<file path="src/rtl/hsi_frame_ctrl.sv">
// hsi_frame_ctrl: frame-level sequencer between rgb2hsi and the VGA outputs.
// Enables the image generator, aligns start/stop to frame boundaries,
// counts frames, checks frame geometry and muxes one HSI channel to VGA.
//
// Ports:
//   clk        pixel clock
//   rst_n      asynchronous active-low reset
//   start      single-cycle request to begin streaming (IDLE only)
//   stop       single-cycle request to end streaming after current frame
//   chan_sel   0=H, 1=S, 2/3=I; latched on frame start
//   HSI_hsync  line sync from rgb2hsi, active high
//   HSI_vsync  frame sync from rgb2hsi, active high
//   HSI_de     data enable from rgb2hsi
//   H_data     hue
//   S_data     saturation
//   I_data     intensity
//   gen_en     enable back to the image generator
//   VGA_hsync  hsync delayed one cycle
//   VGA_vsync  vsync delayed one cycle
//   VGA_de     data enable delayed one cycle, gated to RUN/DRAIN
//   VGA_data   selected channel while VGA_de, else 0
//   busy       state is not IDLE
//   frame_cnt  completed frames since the last start
//   geo_err    sticky geometry-mismatch flag

module hsi_frame_ctrl #(
    parameter int H_DISP = 640,
    parameter int V_DISP = 480,
    parameter int FRAMES = 0
) (
    input  logic        clk,
    input  logic        rst_n,
    input  logic        start,
    input  logic        stop,
    input  logic [1:0]  chan_sel,
    input  logic        HSI_hsync,
    input  logic        HSI_vsync,
    input  logic        HSI_de,
    input  logic [7:0]  H_data,
    input  logic [7:0]  S_data,
    input  logic [7:0]  I_data,
    output logic        gen_en,
    output logic        VGA_hsync,
    output logic        VGA_vsync,
    output logic        VGA_de,
    output logic [7:0]  VGA_data,
    output logic        busy,
    output logic [15:0] frame_cnt,
    output logic        geo_err
);

    typedef enum logic [1:0] {
        S_IDLE  = 2'd0,
        S_ARM   = 2'd1,
        S_RUN   = 2'd2,
        S_DRAIN = 2'd3
    } state_t;

    localparam logic [11:0] LP_H      = 12'(H_DISP);
    localparam logic [11:0] LP_V      = 12'(V_DISP);
    localparam logic [15:0] LP_FRAMES = 16'(FRAMES);
    localparam bit          LP_LIMIT  = (FRAMES != 0);
    localparam logic [11:0] LP_SAT    = 12'hFFF;

    state_t      r_state;
    state_t      w_next;

    logic        r_vs_d1;
    logic        r_hs_d1;
    logic        r_de_d1;
    logic        r_gen_en;
    logic        r_busy;
    logic        r_stop_pend;
    logic        r_geo_err;
    logic [1:0]  r_chan_q;
    logic [15:0] r_frame_cnt;
    logic [11:0] r_pix_cnt;
    logic [11:0] r_line_cnt;
    logic        r_vga_de;
    logic [7:0]  r_vga_data;

    logic        w_vs_rise;
    logic        w_de_fall;
    logic        w_start_go;
    logic        w_arm_go;
    logic        w_run_close;
    logic        w_cnt_en;
    logic        w_stream;
    logic        w_gate;
    logic        w_last;
    logic        w_pix_bad;
    logic        w_line_bad;
    logic [15:0] w_cnt_inc;
    logic [7:0]  w_sel;

    assign w_vs_rise   = HSI_vsync & ~r_vs_d1;
    assign w_de_fall   = r_de_d1 & ~HSI_de;
    assign w_start_go  = (r_state == S_IDLE) & start;
    // stop takes precedence over a frame start while still armed
    assign w_arm_go    = (r_state == S_ARM) & w_vs_rise & ~stop;
    assign w_run_close = (r_state == S_RUN) & w_vs_rise;
    assign w_cnt_en    = (r_state != S_IDLE);
    assign w_stream    = (r_state == S_RUN) | (r_state == S_DRAIN);
    assign w_gate      = HSI_de & w_stream;
    assign w_cnt_inc   = r_frame_cnt + 16'd1;
    assign w_last      = LP_LIMIT & (w_cnt_inc == LP_FRAMES);
    assign w_pix_bad   = w_de_fall & w_stream & (r_pix_cnt != LP_H);
    assign w_line_bad  = w_run_close & (r_line_cnt != LP_V);

    always_comb begin
        w_next = r_state;
        unique case (r_state)
            S_IDLE: begin
                if (start) w_next = S_ARM;
            end
            S_ARM: begin
                if (stop)           w_next = S_IDLE;
                else if (w_vs_rise) w_next = S_RUN;
            end
            S_RUN: begin
                // a stop coinciding with the closing edge still drains
                if (w_vs_rise && (r_stop_pend || stop || w_last))
                    w_next = S_DRAIN;
            end
            S_DRAIN: begin
                if (w_vs_rise) w_next = S_IDLE;
            end
            default: w_next = S_IDLE;
        endcase
    end

    always_comb begin
        w_sel = I_data;
        case (r_chan_q)
            2'd0:    w_sel = H_data;
            2'd1:    w_sel = S_data;
            default: w_sel = I_data;
        endcase
    end

    always_ff @(posedge clk or negedge rst_n) begin
        if (!rst_n) begin
            r_state  <= S_IDLE;
            r_busy   <= 1'b0;
            r_gen_en <= 1'b0;
        end else begin
            r_state  <= w_next;
            r_busy   <= (w_next != S_IDLE);
            r_gen_en <= (w_next == S_ARM) | (w_next == S_RUN);
        end
    end

    always_ff @(posedge clk or negedge rst_n) begin
        if (!rst_n) begin
            r_frame_cnt <= 16'd0;
            r_stop_pend <= 1'b0;
            r_chan_q    <= 2'd0;
            r_geo_err   <= 1'b0;
        end else begin
            if (w_start_go)
                r_frame_cnt <= 16'd0;
            else if (w_run_close)
                r_frame_cnt <= w_cnt_inc;

            if (w_next == S_IDLE)
                r_stop_pend <= 1'b0;
            else if ((r_state == S_RUN) && stop)
                r_stop_pend <= 1'b1;

            if (w_arm_go || w_run_close)
                r_chan_q <= chan_sel;

            if (w_start_go)
                r_geo_err <= 1'b0;
            else if (w_pix_bad || w_line_bad)
                r_geo_err <= 1'b1;
        end
    end

    always_ff @(posedge clk or negedge rst_n) begin
        if (!rst_n) begin
            r_pix_cnt  <= 12'd0;
            r_line_cnt <= 12'd0;
        end else begin
            if (!w_cnt_en || w_vs_rise || w_de_fall)
                r_pix_cnt <= 12'd0;
            else if (HSI_de && (r_pix_cnt != LP_SAT))
                r_pix_cnt <= r_pix_cnt + 12'd1;

            if (!w_cnt_en || w_vs_rise)
                r_line_cnt <= 12'd0;
            else if (w_de_fall && (r_line_cnt != LP_SAT))
                r_line_cnt <= r_line_cnt + 12'd1;
        end
    end

    always_ff @(posedge clk or negedge rst_n) begin
        if (!rst_n) begin
            r_vs_d1    <= 1'b0;
            r_hs_d1    <= 1'b0;
            r_de_d1    <= 1'b0;
            r_vga_de   <= 1'b0;
            r_vga_data <= 8'h00;
        end else begin
            r_vs_d1    <= HSI_vsync;
            r_hs_d1    <= HSI_hsync;
            r_de_d1    <= HSI_de;
            r_vga_de   <= w_gate;
            r_vga_data <= w_gate ? w_sel : 8'h00;
        end
    end

    assign gen_en    = r_gen_en;
    assign busy      = r_busy;
    assign frame_cnt = r_frame_cnt;
    assign geo_err   = r_geo_err;
    assign VGA_hsync = r_hs_d1;
    assign VGA_vsync = r_vs_d1;
    assign VGA_de    = r_vga_de;
    assign VGA_data  = r_vga_data;

endmodule

</file>
<file path="config.mk">
export PLATFORM = asap7
export DESIGN_NAME = hsi_frame_ctrl
export DESIGN_NICKNAME = d
export VERILOG_FILES = /design/src/rtl/hsi_frame_ctrl.sv
export SDC_FILE = /design/constraint.sdc
export NUM_CORES = 1
export LEC_CHECK = 0
export BUFFER_PORTS_ARGS = -buffer_cell BUFx2_ASAP7_75t_R
export CAP_MARGIN = 40
export CORE_MARGIN = 1
export CORE_UTILIZATION = 40
export CORNER = TC
export CTS_BUF_LIST = BUFx2_ASAP7_75t_R BUFx4_ASAP7_75t_R BUFx8_ASAP7_75t_R
export CTS_CLUSTER_DIAMETER = 30
export DETAILED_ROUTE_END_ITERATION = 8
export MAX_ROUTING_LAYER = M5
export PLACE_DENSITY = 0.6
export SYNTH_ARGS = -nofsm -noshare
export SYNTH_HDL_FRONTEND = slang
export SYNTH_SLANG_ARGS = --single-unit
</file>
<file path="constraint.sdc">
# times in ps, capacitances in fF
create_clock -name clk -period 570 [get_ports clk]
set_input_delay 114 -clock clk [delete_from_list [all_inputs] [get_ports clk]]
set_output_delay 114 -clock clk [all_outputs]
set_load 2 [all_outputs]
</file>
# After elaboration in Yosys (flattened, before gate mapping)
# Index checks and enable logic that the tools add are counted.
# totals
reg_bits	60
inputBits	33
output_inout_bits	30
elab_cells	80
# classes
add_sub_neg	3
eq_ne	10
n_mux	18
n_bitwise	15
n_reduce_logical	20
# ops
op	n
2-to-1 mux 12 bit	4
2-to-1 mux 16 bit	2
adder 12 x 1 -> 12 bit, second input constant	2
!= test 12 bit, second input constant	2
adder 16 x 1 -> 16 bit, second input constant	1
one-hot mux 8 bit (2 select lines)	1
nonzero test 2 bit	7
!= test 12 x 10 -> 1 bit, second input constant	1
!= test 12 x 9 -> 1 bit, second input constant	1
AND 1 bit	10
2-to-1 mux 2 bit	5
2-to-1 mux 8 bit	1
one-hot mux 2 bit (4 select lines)	1
equality test 2 x 1 -> 1 bit, second input constant	3
equality test 2 bit, second input constant	3
zero test 2 bit	3
logical OR 1 bit	5
logical AND 1 bit	4
2-to-1 mux 1 bit	4
NOT 1 bit	3
OR 1 bit	2
zero test 1 bit	1

# Longest topological paths before layout
# Gate-level depths: netlist (run 1).
# depth
word_depth	7
depth_mapped	7
depth_no_buf	5

# Worst setup path before layout (run 1)
# No wires, ideal clock.
# synth_path
path_kind	input -> register
startpoint	input port HSI_vsync
endpoint	register r_frame_cnt[7] (netlist: frame_cnt[7])
setup_ps	20.6
arrival_ps	285.1
t_required_ps	549.4
setup_slack_ps	264.3
cell_stages	6
path_buffers	1
path_cell_list	NAND2x2 OR4x2 BUFx6f OR5x1 NAND2x1 AND3x2
# synth_via
elab_chain_len	3
# synth_lines
element	line_no	text
start: declaration	37	input logic HSI_vsync,
AND 1 bit	96	assign w_vs_rise = HSI_vsync & ~r_vs_d1;
AND 1 bit	101	assign w_run_close = (r_state == S_RUN) & w_vs_rise;
nonzero test 2 bit (no line)	n/a	
end signal: assignment	163	r_frame_cnt <= w_cnt_inc;
end: declaration	76	logic [15:0] r_frame_cnt;
# Every way passes these cells.
# A chain may end at the register's enable or synchronous reset.

# Worst setup path in the final report (run 1)
# layout_path
startpoint	register r_state[1]
endpoint	register r_line_cnt[10]
# layout_via
elab_chain_len	4
# layout_lines
element	line_no	text
start: declaration	65	state_t r_state;
start signal: assignment	147	r_state <= w_next;
nonzero test 2 bit *	102	assign w_cnt_en = (r_state != S_IDLE);
zero test 1 bit *	190	if (!w_cnt_en || w_vs_rise)
logical OR 1 bit *	190	
2-to-1 mux 12 bit or nonzero test 2 bit (tied branches)	n/a	
end signal: assignment	193	r_line_cnt <= r_line_cnt + 12'd1;
end: declaration	78	logic [11:0] r_line_cnt;
# Mark *: on every way between the ends. The rest lies on a longest branch, timed or not.

==> results_dict.tcl, run 1 <==
set metrics [dict create \
    status "finished clean" \
    cp_data_arrival_time_ps 387 \
    async_flop_share 1.00 \
    diodes 0 \
    synth_compound_area_frac 0.133 \
    finClkSkew_ps 3.88 \
    period_share 0.602 \
    initial_core_util 0.406 \
    yosys.area.top_type "DFFASRHQNx1" \
    fin_tns_setup_ps 0 \
    reg2regPathDepth 5 \
    cp-startpoint "r_state[1]$_DFF_PN0_" \
    ios 63 \
    finalWirelength_um 852 \
    fin_nets 489 \
    yosys.area_share.xor_xnor 0.0676 \
    grt_pass1_wl_um 1440 \
    cts_resized 0 \
    drive_gt1_frac 0.356 \
    netlist_top_cells_area "DFFASRHQNx1 48%, INVx1 5.5%, XNOR2x2 4.7%, OA211x2 4.4%, AND2x2 4.2%" \
    portBuffers 62 \
    tightest_slew_ps 152 \
    postLayoutCellArea_um2 58.1 \
    slew_headroom 0.525 \
    num_vias 3311 \
    grt_start_max_net_pins 44 \
    leakage_nw 41.2 \
    setup_viol 0 \
    fin_ws_ps 227 \
    hp-start "HSI_hsync" \
    cts_made_buffers 9 \
    vias_per_cell 6.12 \
    clock.fmax_mhz 2910 \
    ys_ff_latch 60 \
    hold_buffers 0 \
    start_kind "register" \
    worstPathRequired_ps 614 \
    crit_chain "AOI22x1 > AND2x2 > AO21x1 > OR3x1 > AOI21x1" \
    period_needed_ps 343 \
    synth_comb_area_leader "simple AND/OR/NAND/NOR gates" \
    place.gp.congestion 0.512 \
    cpPeakStageDelay_ps 97 \
    grtUsageTotal 0.0877 \
    cts_tree "built" \
    syn_avg_cell_area_um2 0.144 \
    crit_path_top_delay_cell "DFFASRHQNx1" \
    synth_common_cells "60 x DFFASRHQNx1, 60 x INVx1, 23 x AND2x2" \
    rsz0062_at_grt "no" \
    placed_cell_area_um2 56.6 \
    synth_cell_types 39 \
    clkTransAtPathRegs_ps 21 \
    clkLatencyLatePin_ps 62 \
    holdCritPathClass "primary input to register" \
    synth_area_um2 47.9 \
    rows 40 \
    reg2reg_from "r_state[1]$_DFF_PN0_" \
    yosysSeqAreaShare 0.475 \
    drt_iter0_drc 94 \
    cap_viol_max_count 0 \
    drtAntennaViolNets 0 \
    die_h_um 12.9 \
    drcViolationCount 0 \
    fillers 633 \
    synthSimpleGateAreaFrac 0.249 \
    netlist_instances 333 \
    holdWs_ps 50.8 \
    synth_top_area_share 0.475 \
    peakVddDrop_mv 2.56 \
    hold_depth 1 \
    yosys.area_share.adder 0 \
    hold_viol_final 0 \
    cts.sink_count 60 \
    postCtsSetupRepairBufs 0 \
    p_per_area_nw_per_um2 5650 \
    flow.area_growth_from_synthesis_pct 21.4 \
    yosys_warnings 1 \
    drv_slew 0 \
    grt-ovfl-total 0 \
    dr.pass1.iters 3 \
    grt_pass1_vias 3125 \
    core_um2 118 \
    synth_ff_type "DFFASRHQNx1" \
    die_x_um 12.9 \
    cts_root_buf "BUFx4" \
    dp_hpwl_um 639 \
    htreeDepth 3 \
    dieArea_um2 167 \
    worst-setup-path-type "register to register" \
    routedWlPerCell_um 1.57 \
    place_ws_ps 198 \
    end_kind "register" \
    clock_path_buffers 2 \
    critPathMaxFanout 15 \
]
[power by group]
group,total (mW),internal [mW],switching (mW),leakage [nW]
Combinational,0.111,0.0532,0.0581,30.5
Sequential,0.131,0.105,0.0254,8.93
Clock,0.0866,0.0384,0.0482,1.82
Total,0.329,0.197,0.132,41.2
[sequential cells by signal (all words and copies together), names as in the netlist]
register     cells
VGA_hsync        1
VGA_de           1
frame_cnt       16
r_stop_pend      1
busy             1
r_state          2
r_line_cnt      12
geo_err          1
r_de_d1          1
VGA_data         8
r_chan_q         2
VGA_vsync        1
r_pix_cnt       12
gen_en           1
[stage by stage]
stage	power, mW	cells	util
2_1_floorplan	0.226	392	-
3_3_place_gp	0.245	525	0.480
3_5_place_dp	0.246	525	0.480
4_1_cts	0.332	541	0.493
5_1_grt	0.345	541	0.493
6_report	0.329	541	0.493
[routing by layer]
metal  global-route usage  vias up  wire (um)
M1                      -     1294          -
M2                  0.152     1828        343
M3                  0.127      134        412
M4                 0.0256       55         56
M5                 0.0287        0         39
M6                      -        0          0
M7                      -        -          0
[layout make-up]
| type | instances | area, um2 | area share |
|---|---|---|---|
| sequential | 60 | 22.7 | 0.391 |
| multi-input combinational | 201 | 21.6 | 0.371 |
| timing repair buffer | 63 | 4.61 | 0.0793 |
| inverter | 61 | 2.68 | 0.0462 |
| tie | 60 | 2.62 | 0.0452 |
| tap | 80 | 2.33 | 0.0401 |
| clock buffer | 10 | 1.09 | 0.0188 |
| clock inverter | 6 | 0.467 | 0.00803 |
[placed cells by master (no fill, tap or decap), types with 11 or more instances in the layout]
cell / instances
OR2x2: 11
NAND2x1: 18
BUFx2: 62
AND2x2: 23
OA211x2: 18
AND3x1: 16
INVx1: 60
DFFASRHQNx1: 60
OR3x1: 21
XNOR2x2: 14
TIEHIx1: 60
[kinds of logic (layout without fill, tap and decap cells)]
kind of cell,after synthesis,in the layout
AND/OR/NAND/NOR,126,126
buffers and inverters,71,140
AO/OA/AOI/OAI,55,55
flip-flops,60,60
XOR/XNOR,20,20
other,1,60
[worst max-delay path: cells and delay by family (launching register included)]
| kind | cells | cell delay, ps |
|---|---|---|
| DFF | 1 | 97 |
| AOI/OAI and AO/OA | 3 | 122 |
| and+or+nand+nor | 2 | 102 |
[path summary, 6_finish.rpt]
check | slack, ps | to
max | 227 | r_line_cnt[10]$_DFFE_PN0P_
min | 51 | VGA_hsync$_DFF_PN0_
max reg2reg | 227 | r_line_cnt[10]$_DFFE_PN0P_
min reg2reg | 66 | r_line_cnt[11]$_DFFE_PN0P_
max in group asynchronous | 400 | r_pix_cnt[8]$_DFFE_PN0P_
min in group asynchronous | 55 | VGA_hsync$_DFF_PN0_
Note: power is estimated with default switching activity, not from simulation.
==> run 2: changes to the inputs <==
--- a/config.mk
+++ b/config.mk
@@ -14,7 +14,7 @@
 export CTS_CLUSTER_DIAMETER = 30
 export DETAILED_ROUTE_END_ITERATION = 8
 export MAX_ROUTING_LAYER = M5
-export PLACE_DENSITY = 0.6
+export PLACE_DENSITY = 0.62
 export SYNTH_ARGS = -nofsm -noshare
 export SYNTH_HDL_FRONTEND = slang
 export SYNTH_SLANG_ARGS = --single-unit
==> constraint.sdc (replaced) <==
# times in ps, capacitances in fF
create_clock -name clk -period 295 [get_ports clk]
set_input_delay 59 -clock clk [delete_from_list [all_inputs] [get_ports clk]]
set_output_delay 59 -clock clk [all_outputs]
set_load 2 [all_outputs]
==> run 2 against run 1 <==
  * Utilization grew 2.3 points
  * Power grew 110%
  * Global-route usage shrank 0.30 points
  * Setup slack lost 220 ps
  * Maximum frequency grew 21%
  * Largest cell class unchanged
  * Clock power grew 100%
  * First-iteration DRC count shrank 29%
==> results_dict.tcl, run 2 (synthesis results as in run 1) <==
set metrics [dict create \
    drv_slew 0 \
    tightest_slew_ps 102 \
    hp-start "HSI_de" \
    grt_start_max_net_pins 61 \
    worstPathRequired_ps 339 \
    diodes 0 \
    drt_iter0_drc 67 \
    status "finished clean" \
    final_cell_mix "65 x BUFx2, 60 x DFFASRHQNx1, 60 x TIEHIx1, 60 x INVx1, 24 x BUFx3" \
    cp-startpoint "frame_cnt[2]$_DFFE_PN0P_" \
    cts_root_buf "BUFx4" \
    grt_util_m3 0.123 \
    worst-setup-path-type "register to register" \
    initial_core_util 0.406 \
    grt_pass1_vias 3158 \
    multiInputGateArea_um2 21.6 \
    clock.fmax_mhz 3520 \
    holdWs_ps 5.36 \
    end_kind "register" \
    drcViolationCount 0 \
    period_share 0.963 \
    cp_data_arrival_time_ps 328 \
    leakage_nw 46.0 \
    fin_tns_setup_ps 0 \
    flow.area_growth_from_synthesis_pct 27.1 \
    p_per_area_nw_per_um2 11300 \
    setup_viol 0 \
    rr_endpoint "frame_cnt[6]$_DFFE_PN0P_" \
    seq_area_um2 22.7 \
    portBuffers 62 \
    critPathMaxFanout 12 \
    reg2regPathDepth 5 \
    dr.pass1.iters 4 \
    cp-endpoint "frame_cnt[6]$_DFFE_PN0P_" \
    period_needed_ps 284 \
    drtAntennaViolNets 0 \
    finalWirelength_um 837 \
    dp_hpwl_um 635 \
    hold_viol_final 0 \
    finClkSkew_ps 3.78 \
    ios 63 \
    top_usage_layer "M2" \
    vias_per_cell 5.81 \
    slew_headroom 0.681 \
    grt_pass1_wl_um 1410 \
    drive_gt1_frac 0.393 \
    clkLatencyLatePin_ps 61 \
    num_vias 3308 \
    cts.sink_count 60 \
    clkTransAtPathRegs_ps 21 \
    cap_viol_max_count 0 \
    clock_path_buffers 2 \
    dieArea_um2 167 \
    cts_tree "built" \
    fillers 643 \
    start_kind "register" \
    fin_nets 517 \
    core_um2 118 \
    use_m4 0.0187 \
    peakVddDrop_mv 4.88 \
    cts_made_buffers 9 \
    grt-ovfl-total 0 \
    holdCritPathClass "primary input to register" \
    m2_usage 0.147 \
    place.gp.congestion 0.557 \
    htreeDepth 3 \
    die_h_um 12.9 \
    routedWlPerCell_um 1.47 \
    final_common_cell "BUFx2" \
    reg2reg_from "frame_cnt[2]$_DFFE_PN0P_" \
    r2r_slack_ps 11 \
    cts_resized 0 \
    largest_reg_flops 16 \
    die_x_um 12.9 \
    rsz0062_at_grt "no" \
    grtUsageTotal 0.0846 \
    rows 40 \
]
==> run 2: cell types whose count changed in the layout (fill, tap and decap cells not counted), sizes merged <==
| cell | previous run | this run |
|---|---|---|
| BUF | 73 | 103 |
| INV | 67 | 65 |
==> run 2: where the power goes <==
part	internal (mW)	switching (mW)	total [mW]	leakage, nW
Combinational	0.140	0.146	0.286	35.1
Clock	0.0850	0.0884	0.173	1.90
Sequential	0.203	0.0251	0.228	8.93
==> run 2: layout make-up <==
type | count | area share
Inverter | 61 | 0.0441
Timing Repair Buffer | 91 | 0.119
Tie cell | 60 | 0.0431
Clock buffer | 12 | 0.0221
Sequential cell | 60 | 0.374
Tap cell | 80 | 0.0384
Clock inverter | 4 | 0.00455
Multi-Input combinational cell | 201 | 0.355
==> run 2: stage by stage <==
step	setup slack, ps	cells	instance area (um2)	power (mW)	utilization
global placement	13.0	549	58.8	0.512	0.499
global route	1.82	569	60.8	0.718	0.516
CTS	4.36	566	60.5	0.685	0.514
finish	11.0	569	60.8	0.688	0.516
floorplan	8.47	392	50.4	0.437	-
detailed placement	10.3	549	58.8	0.512	0.499
==> run 2: layer usage <==
layer  routed length (um)  up-vias
M4                     61       49
M1                      -     1351
M2                    342     1765
M7                      0        -
M5                     40        0
M3                    394      143
M6                      0        0
==> run 2: worst min-delay path by stage <==
stage | end | slack [ps] | depth (start not counted)
global placement | VGA_hsync$_DFF_PN0_ | 65 | 1
floorplan | VGA_data[0]$_DFF_PN0_ | 38 | 0
CTS | VGA_vsync$_DFF_PN0_ | 2 | 1
global route | r_de_d1$_DFF_PN0_ | 1 | 1
detailed placement | VGA_hsync$_DFF_PN0_ | 65 | 1
finish | r_de_d1$_DFF_PN0_ | 5 | 1
==> run 2: critical path, cell delays in order (launching register included) <==
cell and delay (ps):
DFFASRHQNx1 63, OR3x1 35, OR4x2 65, OR4x2 53, XNOR2x2 30, AND2x2 19
==> run 2: timing repair <==
action	in CTS	in global routing
hold endpoints to repair	1	1
setup endpoints to repair	0	2
hold buffers	1	1
setup buffers	0	2
==> run 3: changes to the inputs <==
--- a/config.mk
+++ b/config.mk
@@ -14,7 +14,7 @@
 export CTS_CLUSTER_DIAMETER = 30
 export DETAILED_ROUTE_END_ITERATION = 8
 export MAX_ROUTING_LAYER = M5
-export PLACE_DENSITY = 0.62
+export PLACE_DENSITY = 0.6
 export SYNTH_ARGS = -nofsm -noshare
 export SYNTH_HDL_FRONTEND = slang
 export SYNTH_SLANG_ARGS = --single-unit
==> constraint.sdc (replaced) <==
# times in ps, capacitances in fF
create_clock -name clk -period 370 [get_ports clk]
set_input_delay 74 -clock clk [delete_from_list [all_inputs] [get_ports clk]]
set_output_delay 74 -clock clk [all_outputs]
set_load 2 [all_outputs]
==> run 3 against run 2 <==
  * Sequential cell count unchanged
  * Critical path depth unchanged
  * Via count grew 0.94%
  * Routed wire length grew 4.9%
  * Largest power group is now registers
  * Highest routed layer unchanged
==> results_dict.tcl, run 3 (synthesis results as in run 1) <==
set metrics [dict create \
    status "finished clean" \
    worstPathRequired_ps 415 \
    period_needed_ps 300 \
    core_um2 118 \
    ios 63 \
    cts.sink_count 60 \
    cts_tree "built" \
    setup_viol 0 \
    clock.fmax_mhz 3330 \
    holdWs_ps 12.2 \
    place_ws_ps 66.2 \
    clkLatencyLatePin_ps 61 \
    cts_resized 0 \
    period_share 0.812 \
    num_vias 3339 \
    finalWirelength_um 878 \
    final_cell_mix "63 x BUFx2, 60 x DFFASRHQNx1, 60 x TIEHIx1, 60 x INVx1, 23 x AND2x2" \
    p_clk_frac 0.239 \
    hold_depth 1 \
    grt-ovfl-total 0 \
    grt_util_m3 0.130 \
    grt_pass1_wl_um 1460 \
    flow.area_growth_from_synthesis_pct 21.7 \
    hold_buffers 0 \
    grt_pass1_vias 3131 \
    top_usage_layer "M2" \
    end_kind "register" \
    wl_m3_um 427 \
    drt-m2-wl_um 340 \
    rows 40 \
    drcViolationCount 0 \
    cts_made_buffers 9 \
    grt_start_max_net_pins 35 \
    seq_area_um2 22.7 \
    diodes 0 \
    worst-setup-path-type "register to register" \
    portBuffers 62 \
    m2_usage 0.150 \
    clkTransAtPathRegs_ps 20 \
    peakVddDrop_mv 3.22 \
    drive_gt1_frac 0.360 \
    die_x_um 12.9 \
    fillers 655 \
    drtAntennaViolNets 0 \
    holdCritPathClass "primary input to register" \
    grtUsageTotal 0.0887 \
    use_m4 0.0208 \
    sequentialPowerShare 0.403 \
    place.gp.congestion 0.525 \
    dp_hpwl_um 654 \
    critPathMaxFanout 12 \
    start_kind "register" \
    finClkSkew_ps 3.87 \
    dieArea_um2 167 \
    p_int_mw 0.300 \
    htreeDepth 3 \
    cts_root_buf "BUFx4" \
    fin_nets 492 \
    largest_reg_flops 16 \
    placed_cell_area_um2 56.9 \
    final_common_cell "BUFx2" \
    clock_path_buffers 2 \
    die_h_um 12.9 \
    fin_tns_setup_ps 0 \
    p_per_area_nw_per_um2 8570 \
    tightest_slew_ps 140 \
    cap_viol_max_count 0 \
    multiInputGateArea_um2 21.6 \
    slew_headroom 0.563 \
    leakage_nw 41.3 \
    switchingPower_mw 0.199 \
    cp_data_arrival_time_ps 345 \
    vias_per_cell 6.14 \
    drv_slew 0 \
    postCtsSetupRepairBufs 0 \
    hold_viol_final 0 \
    swShare 0.399 \
    initial_core_util 0.406 \
    p_comb_frac 0.358 \
    routedWlPerCell_um 1.61 \
    fin_ws_ps 69.6 \
    postLayoutCellArea_um2 58.2 \
    dr.pass1.iters 4 \
    wl_m4_um 60 \
    rsz0062_at_grt "no" \
    reg2regPathDepth 5 \
    drt_iter0_drc 78 \
]
[run 3: changes by cell type in the layout (fill, tap and decap cells not counted), sizes merged]
cell / delta
BUF: -27
INV: +2
[run 3: metal layers]
layer / up-vias / part of all wire
M1: 1300 / -
M4: 57 / 0.068
M3: 155 / 0.49
M5: 0 / 0.057
M2: 1827 / 0.39
M7: - / 0
M6: 0 / 0
[run 3: area by class of cell]
class	instances	area share
Clock buffer	10	0.0170
Clock inverter	6	0.00626
Inverter	61	0.0461
Multi-Input combinational cell	201	0.370
Sequential cell	60	0.391
Tap cell	80	0.0401
Tie cell	60	0.0451
Timing Repair Buffer	66	0.0846
[run 3: power by group through the flow]
stage	combinational [mW]	clock (mW)	sequential, mW
2_1_floorplan	0.166	0	0.182
3_3_place_gp	0.179	0	0.205
3_5_place_dp	0.180	0	0.206
4_1_cts	0.181	0.122	0.202
5_1_grt	0.190	0.130	0.205
6_report	0.179	0.119	0.201
[run 3: stage by stage]
stage	cells	power (mW)	utilization
after floorplan	392	0.349	-
after global placement	528	0.384	0.483
after detailed placement	528	0.386	0.483
after CTS	544	0.505	0.494
after global routing	544	0.525	0.494
final	544	0.499	0.494
[run 3: final timing paths]
kind	startpoint	to	slack, ps
setup reg to reg	r_state[0]$_DFF_PN0_	frame_cnt[6]$_DFFE_PN0P_	70
min in group asynchronous	rst_n	VGA_hsync$_DFF_PN0_	29
hold reg to reg	r_line_cnt[11]$_DFFE_PN0P_	r_line_cnt[11]$_DFFE_PN0P_	67
max in group asynchronous	rst_n	r_line_cnt[4]$_DFFE_PN0P_	248
hold / removal	HSI_hsync	VGA_hsync$_DFF_PN0_	12
setup / recovery	r_state[0]$_DFF_PN0_	frame_cnt[6]$_DFFE_PN0P_	70
[run 3: worst max-delay path, cell delays in order, from the launching register on]
cell and delay [ps]:
DFFASRHQNx1 92, INVx2 23, OR4x2 63, OR4x2 53, XNOR2x2 30, AND2x2 19
